$ cat src/rtl/shift_issue_stage_pkg.sv
// rtl/shift_issue_stage_pkg.sv - shared constants, shift-op enum and payload struct for the shift issue stage
package shift_issue_stage_pkg;

    localparam int XLEN = 64;
    localparam int SHW  = 6;

    localparam logic [6:0] OPC_OP        = 7'b0110011;
    localparam logic [6:0] OPC_OP_IMM    = 7'b0010011;
    localparam logic [6:0] OPC_OP_32     = 7'b0111011;
    localparam logic [6:0] OPC_OP_IMM_32 = 7'b0011011;

    localparam logic [2:0] F3_SLL = 3'b001;
    localparam logic [2:0] F3_SR  = 3'b101;

    localparam logic [6:0] F7_BASE = 7'b0000000;
    localparam logic [6:0] F7_ALT  = 7'b0100000;
    // RV64 immediate shifts steal bit 25 for shamt[5], leaving a 6-bit funct field
    localparam logic [5:0] F6_BASE = 6'b000000;
    localparam logic [5:0] F6_ALT  = 6'b010000;

    typedef enum logic [1:0] {
        OP_SLL = 2'b00,
        OP_SRL = 2'b01,
        OP_SRA = 2'b10
    } shift_op_e;

    typedef struct packed {
        logic [XLEN-1:0] a;
        logic [SHW-1:0]  n;
        shift_op_e       op;
        logic            word;
        logic [4:0]      rd;
        logic            illegal;
    } shift_payload_t;

endpackage

$ cat src/rtl/shift_issue_stage_if.sv
// rtl/shift_issue_stage_if.sv - input/output handshake bundle of the shift issue stage
// master: upstream producer + downstream consumer side; slave: the stage itself.
interface shift_issue_stage_if;
    import shift_issue_stage_pkg::*;

    logic            in_valid;
    logic            in_ready;
    logic [31:0]     in_instr;
    logic [XLEN-1:0] in_rs1_data;
    logic [XLEN-1:0] in_rs2_data;

    logic            out_valid;
    logic            out_ready;
    logic [XLEN-1:0] out_a;
    logic [SHW-1:0]  out_n;
    logic [1:0]      out_op;
    logic            out_word;
    logic [4:0]      out_rd;
    logic            out_illegal;

    modport master (
        output in_valid, in_instr, in_rs1_data, in_rs2_data, out_ready,
        input  in_ready, out_valid, out_a, out_n, out_op, out_word, out_rd, out_illegal
    );

    modport slave (
        input  in_valid, in_instr, in_rs1_data, in_rs2_data, out_ready,
        output in_ready, out_valid, out_a, out_n, out_op, out_word, out_rd, out_illegal
    );

endinterface

$ cat src/rtl/shift_decode.sv
// rtl/shift_decode.sv - combinational RV64I shift classifier: instr/rs1/rs2 -> shift payload
// Ports: instr, rs1_data, rs2_data in; payload out (a, n, op, word, rd, illegal).
module shift_decode
    import shift_issue_stage_pkg::*;
(
    input  logic [31:0]     instr,
    input  logic [XLEN-1:0] rs1_data,
    input  logic [XLEN-1:0] rs2_data,
    output shift_payload_t  payload
);

    logic [6:0] opcode;
    logic [2:0] funct3;
    logic [6:0] funct7;
    logic [5:0] funct6;
    logic       legal;
    shift_op_e  op;
    logic [SHW-1:0] n;
    logic       word;

    assign opcode = instr[6:0];
    assign funct3 = instr[14:12];
    assign funct7 = instr[31:25];
    assign funct6 = instr[31:26];

    always_comb begin
        legal = 1'b0;
        op    = OP_SLL;
        n     = '0;
        word  = 1'b0;
        unique case (opcode)
            OPC_OP, OPC_OP_32: begin
                word = (opcode == OPC_OP_32);
                n    = word ? {1'b0, rs2_data[4:0]} : rs2_data[5:0];
                if (funct3 == F3_SLL && funct7 == F7_BASE) begin
                    legal = 1'b1;
                    op    = OP_SLL;
                end else if (funct3 == F3_SR && funct7 == F7_BASE) begin
                    legal = 1'b1;
                    op    = OP_SRL;
                end else if (funct3 == F3_SR && funct7 == F7_ALT) begin
                    legal = 1'b1;
                    op    = OP_SRA;
                end
            end
            OPC_OP_IMM: begin
                n = instr[25:20];
                if (funct3 == F3_SLL && funct6 == F6_BASE) begin
                    legal = 1'b1;
                    op    = OP_SLL;
                end else if (funct3 == F3_SR && funct6 == F6_BASE) begin
                    legal = 1'b1;
                    op    = OP_SRL;
                end else if (funct3 == F3_SR && funct6 == F6_ALT) begin
                    legal = 1'b1;
                    op    = OP_SRA;
                end
            end
            OPC_OP_IMM_32: begin
                // full 7-bit funct compare rejects shamt[5]=1, which is reserved for W forms
                word = 1'b1;
                n    = {1'b0, instr[24:20]};
                if (funct3 == F3_SLL && funct7 == F7_BASE) begin
                    legal = 1'b1;
                    op    = OP_SLL;
                end else if (funct3 == F3_SR && funct7 == F7_BASE) begin
                    legal = 1'b1;
                    op    = OP_SRL;
                end else if (funct3 == F3_SR && funct7 == F7_ALT) begin
                    legal = 1'b1;
                    op    = OP_SRA;
                end
            end
            default: legal = 1'b0;
        endcase
    end

    always_comb begin
        payload.rd = instr[11:7];
        if (legal) begin
            payload.a       = rs1_data;
            payload.n       = n;
            payload.op      = op;
            payload.word    = word;
            payload.illegal = 1'b0;
        end else begin
            payload.a       = '0;
            payload.n       = '0;
            payload.op      = OP_SLL;
            payload.word    = 1'b0;
            payload.illegal = 1'b1;
        end
    end

endmodule

$ cat src/rtl/shift_issue_stage.sv
// rtl/shift_issue_stage.sv - shift issue stage: decode, registered output with one-entry skid, issue counters
// Ports: clk, rst_n (async active-low); bus (slave modport: in_* handshake/payload, out_* handshake/payload);
// issued_count / illegal_count performance counters.
module shift_issue_stage
    import shift_issue_stage_pkg::*;
#(
    parameter int CNT_W = 32
) (
    input  logic                clk,
    input  logic                rst_n,
    shift_issue_stage_if.slave  bus,
    output logic [CNT_W-1:0]    issued_count,
    output logic [CNT_W-1:0]    illegal_count
);

    shift_payload_t dec_payload;
    shift_payload_t out_q;
    shift_payload_t skid_q;
    logic           out_valid_q;
    logic           skid_valid_q;
    logic           accept;
    logic           xfer;
    logic           out_free;

    shift_decode u_decode (
        .instr    (bus.in_instr),
        .rs1_data (bus.in_rs1_data),
        .rs2_data (bus.in_rs2_data),
        .payload  (dec_payload)
    );

    // in_ready depends only on registered state, breaking any comb path from out_ready
    assign bus.in_ready = ~skid_valid_q;
    assign accept       = bus.in_valid & ~skid_valid_q;
    assign xfer         = out_valid_q & bus.out_ready;
    assign out_free     = ~out_valid_q | bus.out_ready;

    always_ff @(posedge clk or negedge rst_n) begin
        if (!rst_n) begin
            out_valid_q  <= 1'b0;
            out_q        <= '0;
            skid_valid_q <= 1'b0;
            skid_q       <= '0;
        end else if (out_free) begin
            // skid always holds the older bundle, so it takes the output slot first;
            // accept is impossible while the skid is full
            if (skid_valid_q) begin
                out_q        <= skid_q;
                out_valid_q  <= 1'b1;
                skid_valid_q <= 1'b0;
            end else if (accept) begin
                out_q       <= dec_payload;
                out_valid_q <= 1'b1;
            end else begin
                out_valid_q <= 1'b0;
            end
        end else if (accept) begin
            skid_q       <= dec_payload;
            skid_valid_q <= 1'b1;
        end
    end

    always_ff @(posedge clk or negedge rst_n) begin
        if (!rst_n) begin
            issued_count  <= '0;
            illegal_count <= '0;
        end else if (xfer) begin
            issued_count <= issued_count + 1'b1;
            if (out_q.illegal) begin
                illegal_count <= illegal_count + 1'b1;
            end
        end
    end

    assign bus.out_valid   = out_valid_q;
    assign bus.out_a       = out_q.a;
    assign bus.out_n       = out_q.n;
    assign bus.out_op      = out_q.op;
    assign bus.out_word    = out_q.word;
    assign bus.out_rd      = out_q.rd;
    assign bus.out_illegal = out_q.illegal;

endmodule

$ cat src/flat_wrapper.sv
// flat-port wrapper written by rule: the top's interface ports become plain ports
module shift_issue_stage_flat import shift_issue_stage_pkg::*;
#(
    parameter int CNT_W = 32
)
  (clk, rst_n, issued_count, illegal_count, bus_in_valid, bus_in_instr, bus_in_rs1_data, bus_in_rs2_data, bus_out_ready, bus_in_ready, bus_out_valid, bus_out_a, bus_out_n, bus_out_op, bus_out_word, bus_out_rd, bus_out_illegal);
  shift_issue_stage_if bus_i ();
  input  logic clk;
  input  logic rst_n;
  output logic [CNT_W-1:0] issued_count;
  output logic [CNT_W-1:0] illegal_count;
  input wire logic [$bits(bus_i.in_valid)-1:0] bus_in_valid;
  input wire logic [$bits(bus_i.in_instr)-1:0] bus_in_instr;
  input wire logic [$bits(bus_i.in_rs1_data)-1:0] bus_in_rs1_data;
  input wire logic [$bits(bus_i.in_rs2_data)-1:0] bus_in_rs2_data;
  input wire logic [$bits(bus_i.out_ready)-1:0] bus_out_ready;
  output wire logic [$bits(bus_i.in_ready)-1:0] bus_in_ready;
  output wire logic [$bits(bus_i.out_valid)-1:0] bus_out_valid;
  output wire logic [$bits(bus_i.out_a)-1:0] bus_out_a;
  output wire logic [$bits(bus_i.out_n)-1:0] bus_out_n;
  output wire logic [$bits(bus_i.out_op)-1:0] bus_out_op;
  output wire logic [$bits(bus_i.out_word)-1:0] bus_out_word;
  output wire logic [$bits(bus_i.out_rd)-1:0] bus_out_rd;
  output wire logic [$bits(bus_i.out_illegal)-1:0] bus_out_illegal;
  assign bus_i.in_valid = bus_in_valid;
  assign bus_i.in_instr = bus_in_instr;
  assign bus_i.in_rs1_data = bus_in_rs1_data;
  assign bus_i.in_rs2_data = bus_in_rs2_data;
  assign bus_i.out_ready = bus_out_ready;
  assign bus_in_ready = bus_i.in_ready;
  assign bus_out_valid = bus_i.out_valid;
  assign bus_out_a = bus_i.out_a;
  assign bus_out_n = bus_i.out_n;
  assign bus_out_op = bus_i.out_op;
  assign bus_out_word = bus_i.out_word;
  assign bus_out_rd = bus_i.out_rd;
  assign bus_out_illegal = bus_i.out_illegal;
  shift_issue_stage #(.CNT_W(CNT_W)) u_core (.clk(clk), .rst_n(rst_n), .bus(bus_i), .issued_count(issued_count), .illegal_count(illegal_count));
endmodule
$ cat config.mk
export PLATFORM = asap7
export DESIGN_NAME = shift_issue_stage_flat
export DESIGN_NICKNAME = d
export VERILOG_FILES = /design/src/rtl/shift_issue_stage_pkg.sv /design/src/rtl/shift_issue_stage_if.sv /design/src/rtl/shift_decode.sv /design/src/rtl/shift_issue_stage.sv /design/src/flat_wrapper.sv
export SDC_FILE = /design/constraint.sdc
export NUM_CORES = 1
export LEC_CHECK = 0
export BUFFER_PORTS_ARGS = -buffer_cell BUFx2_ASAP7_75t_R
export CORE_MARGIN = 1
export CORE_UTILIZATION = 37
export CORNER = BC
export DETAILED_ROUTE_END_ITERATION = 8
export PLACE_DENSITY = 0.6
export SYNTH_ARGS = -nofsm -noshare
export SYNTH_HDL_FRONTEND = slang
export SYNTH_HIERARCHICAL = 1
export SYNTH_MINIMUM_KEEP_SIZE = 0
export SYNTH_SLANG_ARGS = --single-unit
$ cat constraint.sdc
# times in ps, capacitances in fF
create_clock -name clk -period 230 [get_ports clk]
set_input_delay 34.5 -clock clk [delete_from_list [all_inputs] [get_ports clk]]
set_output_delay 34.5 -clock clk [all_outputs]
set_load 1 [all_outputs]
* Word-level counts from Yosys, hierarchy flattened *
Index checks and enable logic that the tools add are counted.
Widths: inputs -> output; s select.

storage, ports and cells
  flip-flop bits (word level) = 224
  output and inout port bits = 145
  word-level logic and storage cells = 72

cells by class
  eq/ne operators = 8
  multiplexer cells = 25
  reductions and logical operators = 15
  bitwise logic cells = 6
  add/subtract/negate cells = 2

operators by type and width
  cell                   count
  $mux 79                2
  $mux 73                1
  $add 32x1->32 const B  2
  $eq 7x6->1 const B     3
  $pmux 6 s3             1
  $eq 7x5->1 const B     2
  $mux 2                 6
  $mux 1                 11
  $logic_not 7->1        1
  $eq 6x5->1 const B     1
  $logic_and 1x1->1      6
  $logic_not 6->1        1
  $mux 6                 1
  $reduce_and 2->1       3
  $pmux 1 s2             2
  $pmux 2 s2             1
  $reduce_bool 2->1      2
  $eq 3x1->1 const B     1
  $eq 3x3->1 const B     1
  $not 1->1              3
  $reduce_or 3->1        1
  $and 1x1->1            2
  $reduce_or 2->1        1
  $or 1x1->1             1

* Depth between registers and ports, before layout *
Gate-level depths: netlist of run 1.

  depth after elaboration = 9
  mapped depth = 9

* By module *
The synthesis of run 1 kept the hierarchy.

by module, submodules not included
  module             cells each  area each (µm²)  instances  seq. area each (µm²)
  shift_issue_stage  990         154.825          1          84.914
  shift_decode       124         10.468           1          0.000

* Least setup slack after synthesis of run 1 *
Ideal clock, no wire load.

  path type = register -> register
  start = register u_core.illegal_count[1]
  end = register u_core.illegal_count[27]
  stages on the path, launching flop included = 7
  path slack = 5.9 ps
  arrival time = 208.9 ps
  data required time = 214.8 ps
  cell sequence = DFFASRHQNx1 > OR4x1 > OR4x1 > BUFx6f > OR4x2 > OR5x1 > XNOR2x1

between the ends
  longest elaborated chain between the ends = 1

ends and longest elaborated chain
  element                   line                     source
  start: declaration        shift_issue_stage.sv:13  output logic [CNT_W-1:0] illegal_count
  start signal: assignment  shift_issue_stage.sv:70  illegal_count <= illegal_count + 1'b1;
  $add 32x1->32             shift_issue_stage.sv:70

Every way passes these cells.
A chain may end at the register's enable or synchronous reset.

* Final worst setup path of run 1 *
  start = register u_core.illegal_count[2]
  end = register u_core.illegal_count[27]

Same word-level chain as after synthesis.

==> metrics.cfg, run 1 <==
[sta]
setup_violations=0
drv_slew=0
clock.fmax_mhz=4460
fin_ws_ps=5.77
slew_headroom_pct=56.9
skew_ps=4.68
post-route-period-util_pct=97.5
max_slew.worst_pin.slew_ps=138
min_period_ps=224
hold_viol=0
rsz0062_at_grt=no

[min_path]
min_to=u_core/issued_count[0]
hold_start=bus_out_ready
hold_depth=4
hp-class=input pin to flop

[cts]
cts_made_buffers=28
h-tree-depth=1
cts_resized=0
cts_tree=built
cts_buffer_depth=3
clk_pin_slew_worst_paths_ps=12
cts.sinks=224
clock_latency_ps=74
clock-root-buffer=BUFx4

[critical_path]
cp.required_ps=290
endpoint_kind=flop
r2r_start=u_core/illegal_count[2]
worstSetupPathType=flop to flop
critPathArrivalTime_ps=284
r2r_cells=5
critPathMaxFanout=7
worst_setup_path_start_kind=flop
r2r_end=u_core/illegal_count[27]
reg2reg_slack_ps=6

[floorplanning]
die_y_microns=23.1
start_util_pct=37.8
dieArea_sq_um=535
ioPinCount=309
core_sq_um=438
die_w_microns=23.1
rows=77

[grt]
overflow=0
grt_max_degree=52
grtUsageTotal_pct=8.85
grt_pass1_wl_microns=6270
grt_pass1_vias=12200

[flow_run]
maxCapViolations=0

[power]
powerDensity_mw_per_mm2=18400
worst_ir_drop_vdd_uv=9740
power.leakage_uw=0.107

[logic_synthesis]
avgSynthCellArea_sq_um=0.148
synth_top_area_cell=DFFASRHQNx1
yosys-top-cells-area=DFFASRHQNx1 51%, AOI21x1 5.7%, XNOR2x2 5.6%
synthCells=1114
ys_seq_area_share_pct=51.4
yosysTopAreaCellShare_pct=51.4
ys_ff_latch=224
syn_area_sq_um=165
synth_cell_types=27
synth_warnings=34

[routing]
drc=0
drt_first_iter_violations=383
drtAntennaViolNets=0
dr.pass1.iters=4
vias=12900
wl_per_cell_microns=2.04
routed_via_density=6.63
wl_microns=3960

[placed_design]
dp_hpwl_microns=2720
dpl_cell_area_sq_um=199
pre_cts_slack_ps=-13.2
placed_cells=1723
gp_congestion=0.543
io_buffer_count=245

[cells_and_area]
num_antenna_cells=0
stdcell_area_sq_um=220
layout-drive-gt1-share_pct=38.7
finalNonFillerCells=1940
nets=1930
syn2layout_area_growth_pct=32.8
fill_cells=2292

[status]
status=finished clean

==> worst max-delay path by stage <==
stage | from | depth (start not counted) | slack (ps) | end
2_1_floorplan | u_core/illegal_count[1] | 6 | 6 | u_core/illegal_count[27]
5_1_grt | u_core/skid_valid_q | 6 | 0.8 | u_core/bus.out_a[52]
4_1_cts | u_core/illegal_count[2] | 5 | 6 | u_core/illegal_count[27]
6_report | u_core/illegal_count[2] | 5 | 6 | u_core/illegal_count[27]
3_5_place_dp | bus_in_instr[5] | 10 | -13 | u_core/bus.out_a[17]
3_3_place_gp | bus_in_instr[5] | 10 | -12 | u_core/bus.out_a[21]
==> kinds of logic after synthesis <==
kind of cell	Yosys count	synth area share, %
AOI/OAI and AO/OA	252	16.2
xor gates and xnor gates	60	5.84
other	1	0.0265
buffers and inverters	231	7.50
and+or+nand+nor	346	19.0
DFF	224	51.4
==> layer usage <==
layer | routed length, microns | global-route usage [%] | share of wire [%] | vias up
M3 | 1860 | 17.5 | 47 | 782
M1 | - | - | - | 4759
M5 | 159 | 2.16 | 4.0 | 0
M6 | 0 | 0 | 0 | 0
M2 | 1570 | 21.4 | 40 | 7176
M4 | 377 | 2.43 | 9.5 | 150
M7 | 0 | 0 | 0 | -
==> stage by stage <==
| step | hold WS (ps) | TNS, ps | total power, uW | utilization [%] |
|---|---|---|---|---|
| after detailed placement | 39.2 | -596 | 2610 | 45.5 |
| final | 6.72 | 0 | 4030 | 50.1 |
| after floorplan | 17.6 | 0 | 2160 | - |
| after CTS | 0.365 | 0 | 4060 | 50.1 |
| after global routing | 0.0540 | 0 | 4170 | 50.1 |
| after global placement | 39.2 | -517 | 2610 | 45.5 |
==> state kept, by name (all words and copies together), names as in the netlist <==
name / flops
u_core/skid_q: 79
u_core/bus.out_op: 2
u_core/skid_valid_q: 1
u_core/bus.out_valid: 1
u_core/issued_count: 32
u_core/bus.out_word: 1
u_core/illegal_count: 32
u_core/bus.out_n: 6
u_core/bus.out_illegal: 1
u_core/bus.out_a: 64
u_core/bus.out_rd: 5
==> synthesized netlist by cell type <==
master / instances
DFFASRHQNx1: 224
INVx1: 156
NOR2x1: 90
AO21x1: 86
AOI21x1: 81
NAND2x1: 80
OA211x2: 79
BUFx2: 72
AND3x1: 65
XNOR2x2: 58
OR3x1: 33
OR4x1: 29
AND2x2: 12
AND4x1: 11
OR5x1: 11
OR2x2: 8
OAI21x1: 4
OR4x2: 3
BUFx3: 2
OA21x2: 2
XNOR2x1: 2
AND5x1: 1
BUFx6f: 1
NOR3x1: 1
OR2x4: 1
OR3x4: 1
TIEHIx1: 1
==> cell type report <==
class / count / area (sq um) / area share, %
flip-flops and latches: 224 / 84.9 / 38.7
clock inverters: 1 / 0.0729 / 0.0332
multi-input cells: 658 / 68.1 / 31.0
well taps: 154 / 4.49 / 2.05
clock buffers: 49 / 7.61 / 3.47
tie cells: 224 / 9.80 / 4.46
inverters: 156 / 6.82 / 3.11
repair buffers: 474 / 37.7 / 17.2
==> layout by cell type, fill, tap and decap left out <==
cell	instances
INVx3	1
DFFASRHQNx1	224
OR3x4	1
AND3x1	64
BUFx3	40
NOR2x1	90
OR4x1	29
OR3x1	33
OR4x2	3
AO21x2	1
NAND2x1	80
AND3x4	1
XNOR2x1	2
AND5x1	1
AO21x1	85
INVx1	156
BUFx2	417
BUFx8	34
OA211x2	79
BUFx16f	1
OA21x2	2
TIEHIx1	224
AND4x2	1
OR5x1	11
NOR3x1	1
OR2x4	1
OR2x2	8
AND2x2	12
AOI21x1	81
OAI21x1	4
AND4x1	10
BUFx24	2
BUFx12	3
BUFx6f	22
BUFx4	4
XNOR2x2	58
==> power breakdown <==
part	internal, uW	switching (uW)	total, uW
Clock	835	539	1370
Combinational	597	555	1150
Sequential	1360	147	1500
==> critical path, cell delays in order (launching register included) <==
cell and delay (ps):
DFFASRHQNx1 45, OR4x1 31, OR4x1 42, OR4x2 41, OR5x1 38, XNOR2x1 10
==> repair_timing <==
item,CTS,global route
setup endpoints to repair,1,0
hold buffers,163,1
hold endpoints to repair,181,1
setup buffers,2,0
Note: power is estimated with default switching activity, not from simulation.
==> run 2: changes to the inputs <==
==> constraint.sdc (replaced) <==
# times in ps, capacitances in fF
create_clock -name clk -period 230 [get_ports clk]
set_input_delay 46 -clock clk [delete_from_list [all_inputs] [get_ports clk]]
set_output_delay 46 -clock clk [all_outputs]
set_load 1 [all_outputs]
==> metrics.cfg, run 2 (synthesis gave the netlist of run 1 again) <==
[min_path]
hold_start=bus_in_rs1_data[59]
hp-class=input pin to flop

[cts]
clk_pin_slew_worst_paths_ps=14  ; +2 ps
clock-root-buffer=BUFx4
clock_latency_ps=76  ; +2 ps
cts_buffer_depth=3  ; unchanged
cts.sinks=224  ; unchanged
h-tree-depth=1  ; unchanged
cts_made_buffers=28  ; unchanged
cts_tree=built

[critical_path]
critPathLaunch=u_core/illegal_count[2]
r2r_start=u_core/illegal_count[2]
critPathMaxFanout=7  ; unchanged
worstSetupPathType=flop to flop
cp.required_ps=288  ; -2 ps
cp_slowest_cell=DFFASRHQNx1
worst_setup_path_start_kind=flop
cp_common_cell=OR4x2
critPathArrivalTime_ps=283  ; about the same
cpPeakStageDelay_ps=45  ; about the same
cp_cell_sequence=OR4x1, OR4x2, OR4x2, OR5x1, XNOR2x1
path_buf_inv=0  ; unchanged
endpoint_kind=flop
crit_family=simple AND/OR/NAND/NOR gates

[cells_and_area]
stdcell_area_sq_um=215  ; -2.3%
finalNonFillerCells=1875  ; -3.4%
num_antenna_cells=0  ; unchanged
layout-drive-gt1-share_pct=36.4  ; -2.3 points
final_common_cell=BUFx2
fin_util_pct=49.0  ; -1.1 points
syn2layout_area_growth_pct=29.8
fill_cells=2276  ; -0.70%
nets=1865  ; -3.4%
mostFrequentLayoutCells=338 x BUFx2, 224 x DFFASRHQNx1, 224 x TIEHIx1
largest_register=u_core/skid_q
largest_reg_flops=79  ; unchanged

[floorplanning]
dieArea_sq_um=535  ; unchanged
core_sq_um=438  ; unchanged
ioPinCount=309  ; unchanged
die_w_microns=23.1  ; unchanged
die_y_microns=23.1  ; unchanged
rows=77  ; unchanged
start_util_pct=37.8  ; unchanged

[routing]
vias=12500  ; -3.1%
drtAntennaViolNets=0  ; unchanged
dr.pass1.iters=4  ; unchanged
drc=0  ; unchanged
drt_first_iter_violations=310  ; -19%
wl_microns=3880  ; -2.2%
wl_per_cell_microns=2.07  ; +1.2%
routed_via_density=6.65  ; +0.31%

[sta]
fin_ws_ps=4.47  ; -1.30 ps
rsz0062_at_grt=no
post-route-period-util_pct=98.1  ; +0.57 points
setup_violations=0  ; unchanged
hold_viol=0  ; unchanged
skew_ps=5.58  ; +0.896 ps
min_period_ps=226  ; +1.30 ps
max_slew.worst_pin.slew_ps=94.1  ; -44.0 ps
drv_slew=0  ; unchanged
slew_headroom_pct=70.6  ; +14 points
clock.fmax_mhz=4430  ; -0.58%

[grt]
grt_pass1_vias=11500  ; -5.5%
grtUsageTotal_pct=8.56  ; -0.29 points
grt_pass1_wl_microns=6040  ; -3.7%
grt_max_degree=70  ; +35%
overflow=0  ; unchanged

[placed_design]
gp_congestion=0.541  ; -0.42%
dp_hpwl_microns=2790  ; +2.6%
dpl_cell_area_sq_um=201  ; +0.77%
pre_cts_slack_ps=-28.0  ; -14.9 ps
placed_cells=1740  ; +0.99%
io_buffer_count=245  ; unchanged

[power]
worst_ir_drop_vdd_uv=11200  ; +15%
power.leakage_uw=0.105  ; -2.3%
powerDensity_mw_per_mm2=18500  ; +0.58%

[flow_run]
maxCapViolations=0  ; unchanged

[status]
status=finished clean

==> run 2: cell types whose count changed in the layout (fill, tap and decap cells not counted), sizes merged <==
cell / previous run / this run
INV: 157 / 158
BUF: 523 / 457
==> run 2: layout make-up <==
cell class,instances,area (sq um),share of cell area [%]
Clock inverter,2,0.146,0.0679
Tap cell,154,4.49,2.09
Tie cell,224,9.80,4.57
Timing Repair Buffer,409,33.1,15.4
Sequential cell,224,84.9,39.6
Clock buffer,48,7.23,3.37
Multi-Input combinational cell,658,68.1,31.7
Inverter,156,6.82,3.18
==> run 2: repair_timing <==
action,4_1_cts,5_1_grt
hold buffers,81,2
hold endpoints to repair,102,2
gates resized for setup,0,1
setup endpoints to repair,1,1
setup buffers,2,0
==> run 2: report_power, final <==
group | internal, uW | switching (uW) | total [uW]
Clock | 791 | 545 | 1340
Combinational | 575 | 546 | 1120
Sequential | 1360 | 147 | 1500
Total | 2720 | 1240 | 3960
==> run 2: final timing paths <==
check / end / slack (ps) / depth (start not counted)
min in group asynchronous: u_core/illegal_count[25] / 15 / 4
max in group asynchronous: u_core/bus.out_a[40] / 169 / 4
min: u_core/skid_q[74] / 6 / 4
min reg2reg: u_core/bus.out_a[33] / 39 / 1
max reg2reg: u_core/illegal_count[27] / 4 / 5
max: u_core/illegal_count[27] / 4 / 5
==> run 2: through the flow <==
stage          total power, uW  hold slack (ps)  TNS (ps)
2_1_floorplan             2160             29.1         0
3_3_place_gp              2620             39.2     -1338
3_5_place_dp              2620             39.3     -1417
5_1_grt                   4110            0.470         0
6_report                  3960             5.86         0
4_1_cts                   3990             2.07         0
==> run 2: layer usage <==
layer	vias to the layer above	wire length [microns]	global-route usage [%]
M6	0	0	0
M2	7029	1570	20.9
M4	139	344	2.29
M3	679	1820	16.7
M1	4627	-	-
M7	-	0	0
M5	0	141	2.20
==> run 2: tightest hold or removal path: stages <==
cell    delay [ps]
BUFx2           11
BUFx2           12
AND3x1          11
AO21x1          15
==> run 3: changes to the inputs <==
- CORE_MARGIN: 1 -> 3
- clock period: 230 -> 200 ps (I/O delays scaled with it)
==> metrics.cfg, run 3 (synthesis gave the netlist of run 1 again) <==
[status]
status=finished with violations
violations=setup timing

[floorplanning]
die_w_microns=27.1  ; +17%
ioPinCount=309  ; unchanged
rows=77  ; unchanged
dieArea_sq_um=736  ; +38%
die_y_microns=27.1  ; +17%
core_sq_um=438  ; unchanged
start_util_pct=37.8  ; unchanged

[sta]
hold_viol=0  ; unchanged
skew_ps=4.67  ; -0.907 ps
setup_tns_ps=-312  ; -312 ps
drv_slew=0  ; unchanged
rsz0062_at_grt=yes
min_period_ps=221  ; -4.08 ps
clock.fmax_mhz=4520  ; +1.8%
max_slew.worst_pin.slew_ps=125  ; +30.8 ps
post-route-period-util_pct=111  ; +13 points
setup_violations=41  ; +41
fin_ws_ps=-21.5  ; -25.9 ps
slew_headroom_pct=61.0  ; -9.6 points

[routing]
routed_via_density=6.45  ; -3.0%
dr.pass1.iters=4  ; unchanged
vias=13300  ; +6.9%
drt_first_iter_violations=224  ; -28%
wl_per_cell_microns=2.27  ; +9.8%
drc=0  ; unchanged
wl_microns=4690  ; +21%
drtAntennaViolNets=0  ; unchanged

[critical_path]
cp_slowest_cell=DFFASRHQNx1
cp.required_ps=258  ; -30 ps
critPathMaxFanout=6  ; -1
cp_cell_sequence=OR4x1, OR4x2, OR4x2, OR4x2, XNOR2x1
r2r_cells=5  ; unchanged
cpPeakStageDelay_ps=46  ; about the same
crit_family=simple AND/OR/NAND/NOR gates
crit_cells=5  ; unchanged
endpoint_kind=flop
worstSetupPathType=flop to flop
cp_common_cell=OR4x2
worst_setup_path_start_kind=flop
path_buf_inv=0  ; unchanged
critPathArrivalTime_ps=279  ; -4 ps

[cells_and_area]
num_antenna_cells=0  ; unchanged
mostFrequentLayoutCells=347 x BUFx2, 224 x DFFASRHQNx1, 224 x TIEHIx1
multi_input_area_sq_um=68.6  ; +0.66%
syn2layout_area_growth_pct=41.6
fill_cells=2250  ; -1.1%
stdcell_area_sq_um=234  ; +9.1%
largest_register=u_core/skid_q
ff_latch_area_sq_um=84.9  ; unchanged
fin_util_pct=53.4  ; +4.4 points
layout-drive-gt1-share_pct=44.7  ; +8.2 points
final_common_cell=BUFx2
nets=2060  ; +10%
largest_reg_flops=79  ; unchanged

[cts]
clk_pin_slew_worst_paths_ps=13  ; about the same
cts_made_buffers=28  ; unchanged
cts.sinks=224  ; unchanged
cts_buffer_depth=3  ; unchanged
clock-root-buffer=BUFx4
cts_tree=built
clock_latency_ps=75  ; about the same
h-tree-depth=1  ; unchanged

[grt]
grt_pass1_vias=12100  ; +5.0%
grt_max_degree=41  ; -41%
overflow=0  ; unchanged
grtUsageTotal_pct=7.17  ; -1.4 points
grt_pass1_wl_microns=6810  ; +13%

[placed_design]
gp_congestion=0.551  ; +1.8%
pre_cts_slack_ps=-48.6  ; -20.6 ps
dpl_cell_area_sq_um=204  ; +1.6%
dp_hpwl_microns=3300  ; +19%
io_buffer_count=245  ; unchanged

[min_path]
hold_depth=4  ; unchanged
hp-class=input pin to flop

[power]
powerDensity_mw_per_mm2=20900  ; +13%
power.leakage_uw=0.123  ; +17%
p_total_uw=4890  ; +24%
worst_ir_drop_vdd_uv=11400  ; +1.9%

[flow_run]
maxCapViolations=0  ; unchanged

==> run 3: changes by cell type in the layout (fill, tap and decap cells not counted), moves of 3 or more <==
cell     change
BUFx3      +157
INVx1       -32
INVx2       +27
BUFx6f      +15
BUFx2        +9
BUFx12f      +8
BUFx4f       +3
NOR2x1       -3
NOR2x2       +3
==> run 3: what timing repair did <==
action                                  CTS  global route
hold buffers                            120            13
gates cloned                              1             9
setup buffers                            59            47
endpoints found under the setup margin  217           149
hold endpoints to repair                127            13
pin swaps                                35            66
resized for setup                        67            65
==> run 3: final timing paths <==
path / startpoint / end / slack [ps]
max reg2reg: u_core/illegal_count[2] / u_core/illegal_count[31] / -21
max: u_core/illegal_count[2] / u_core/illegal_count[31] / -21
min in group asynchronous: rst_n / u_core/bus.out_a[18] / 5
min reg2reg: u_core/bus.out_a[17] / u_core/bus.out_a[17] / 39
max in group asynchronous: rst_n / u_core/skid_q[46] / 138
min: bus_in_rs1_data[22] / u_core/skid_q[37] / 4
==> run 3: per-layer routing <==
layer	up-vias	global-route usage, %	wire length (microns)
M1	5017	-	-
M4	149	3.98	601
M3	772	13.2	2090
M2	7392	16.0	1770
M6	0	0	0
M5	0	2.10	225
M7	-	0	0
==> run 3: layout make-up <==
cell class | instances | share of cell area, %
multi-input combinational | 659 | 29.3
timing repair buffer | 603 | 22.2
inverter | 156 | 3.15
tie | 224 | 4.19
clock buffer | 46 | 2.98
sequential | 224 | 36.3
tap | 154 | 1.92
==> run 3: power by group <==
part           switching (uW)  total [uW]  internal, uW
registers                 166        1730          1560
clock network             607        1480           870
logic                     745        1690           945
total                    1520        4890          3380
==> run 3: worst register-to-register path: stages, from the launching register on <==
cell and delay [ps]:
DFFASRHQNx1 46, OR4x1 32, OR4x2 39, OR4x2 43
OR4x2 35, XNOR2x1 10
==> run 3: per-stage QoR <==
| stage | hold WS, ps | cells |
|---|---|---|
| after CTS | 0.0423 | 2003 |
| after floorplan | 23.1 | 1337 |
| after global placement | 39.2 | 1779 |
| after global routing | -0.514 | 2066 |
| after detailed placement | 39.4 | 1779 |
| final | 4.28 | 2066 |
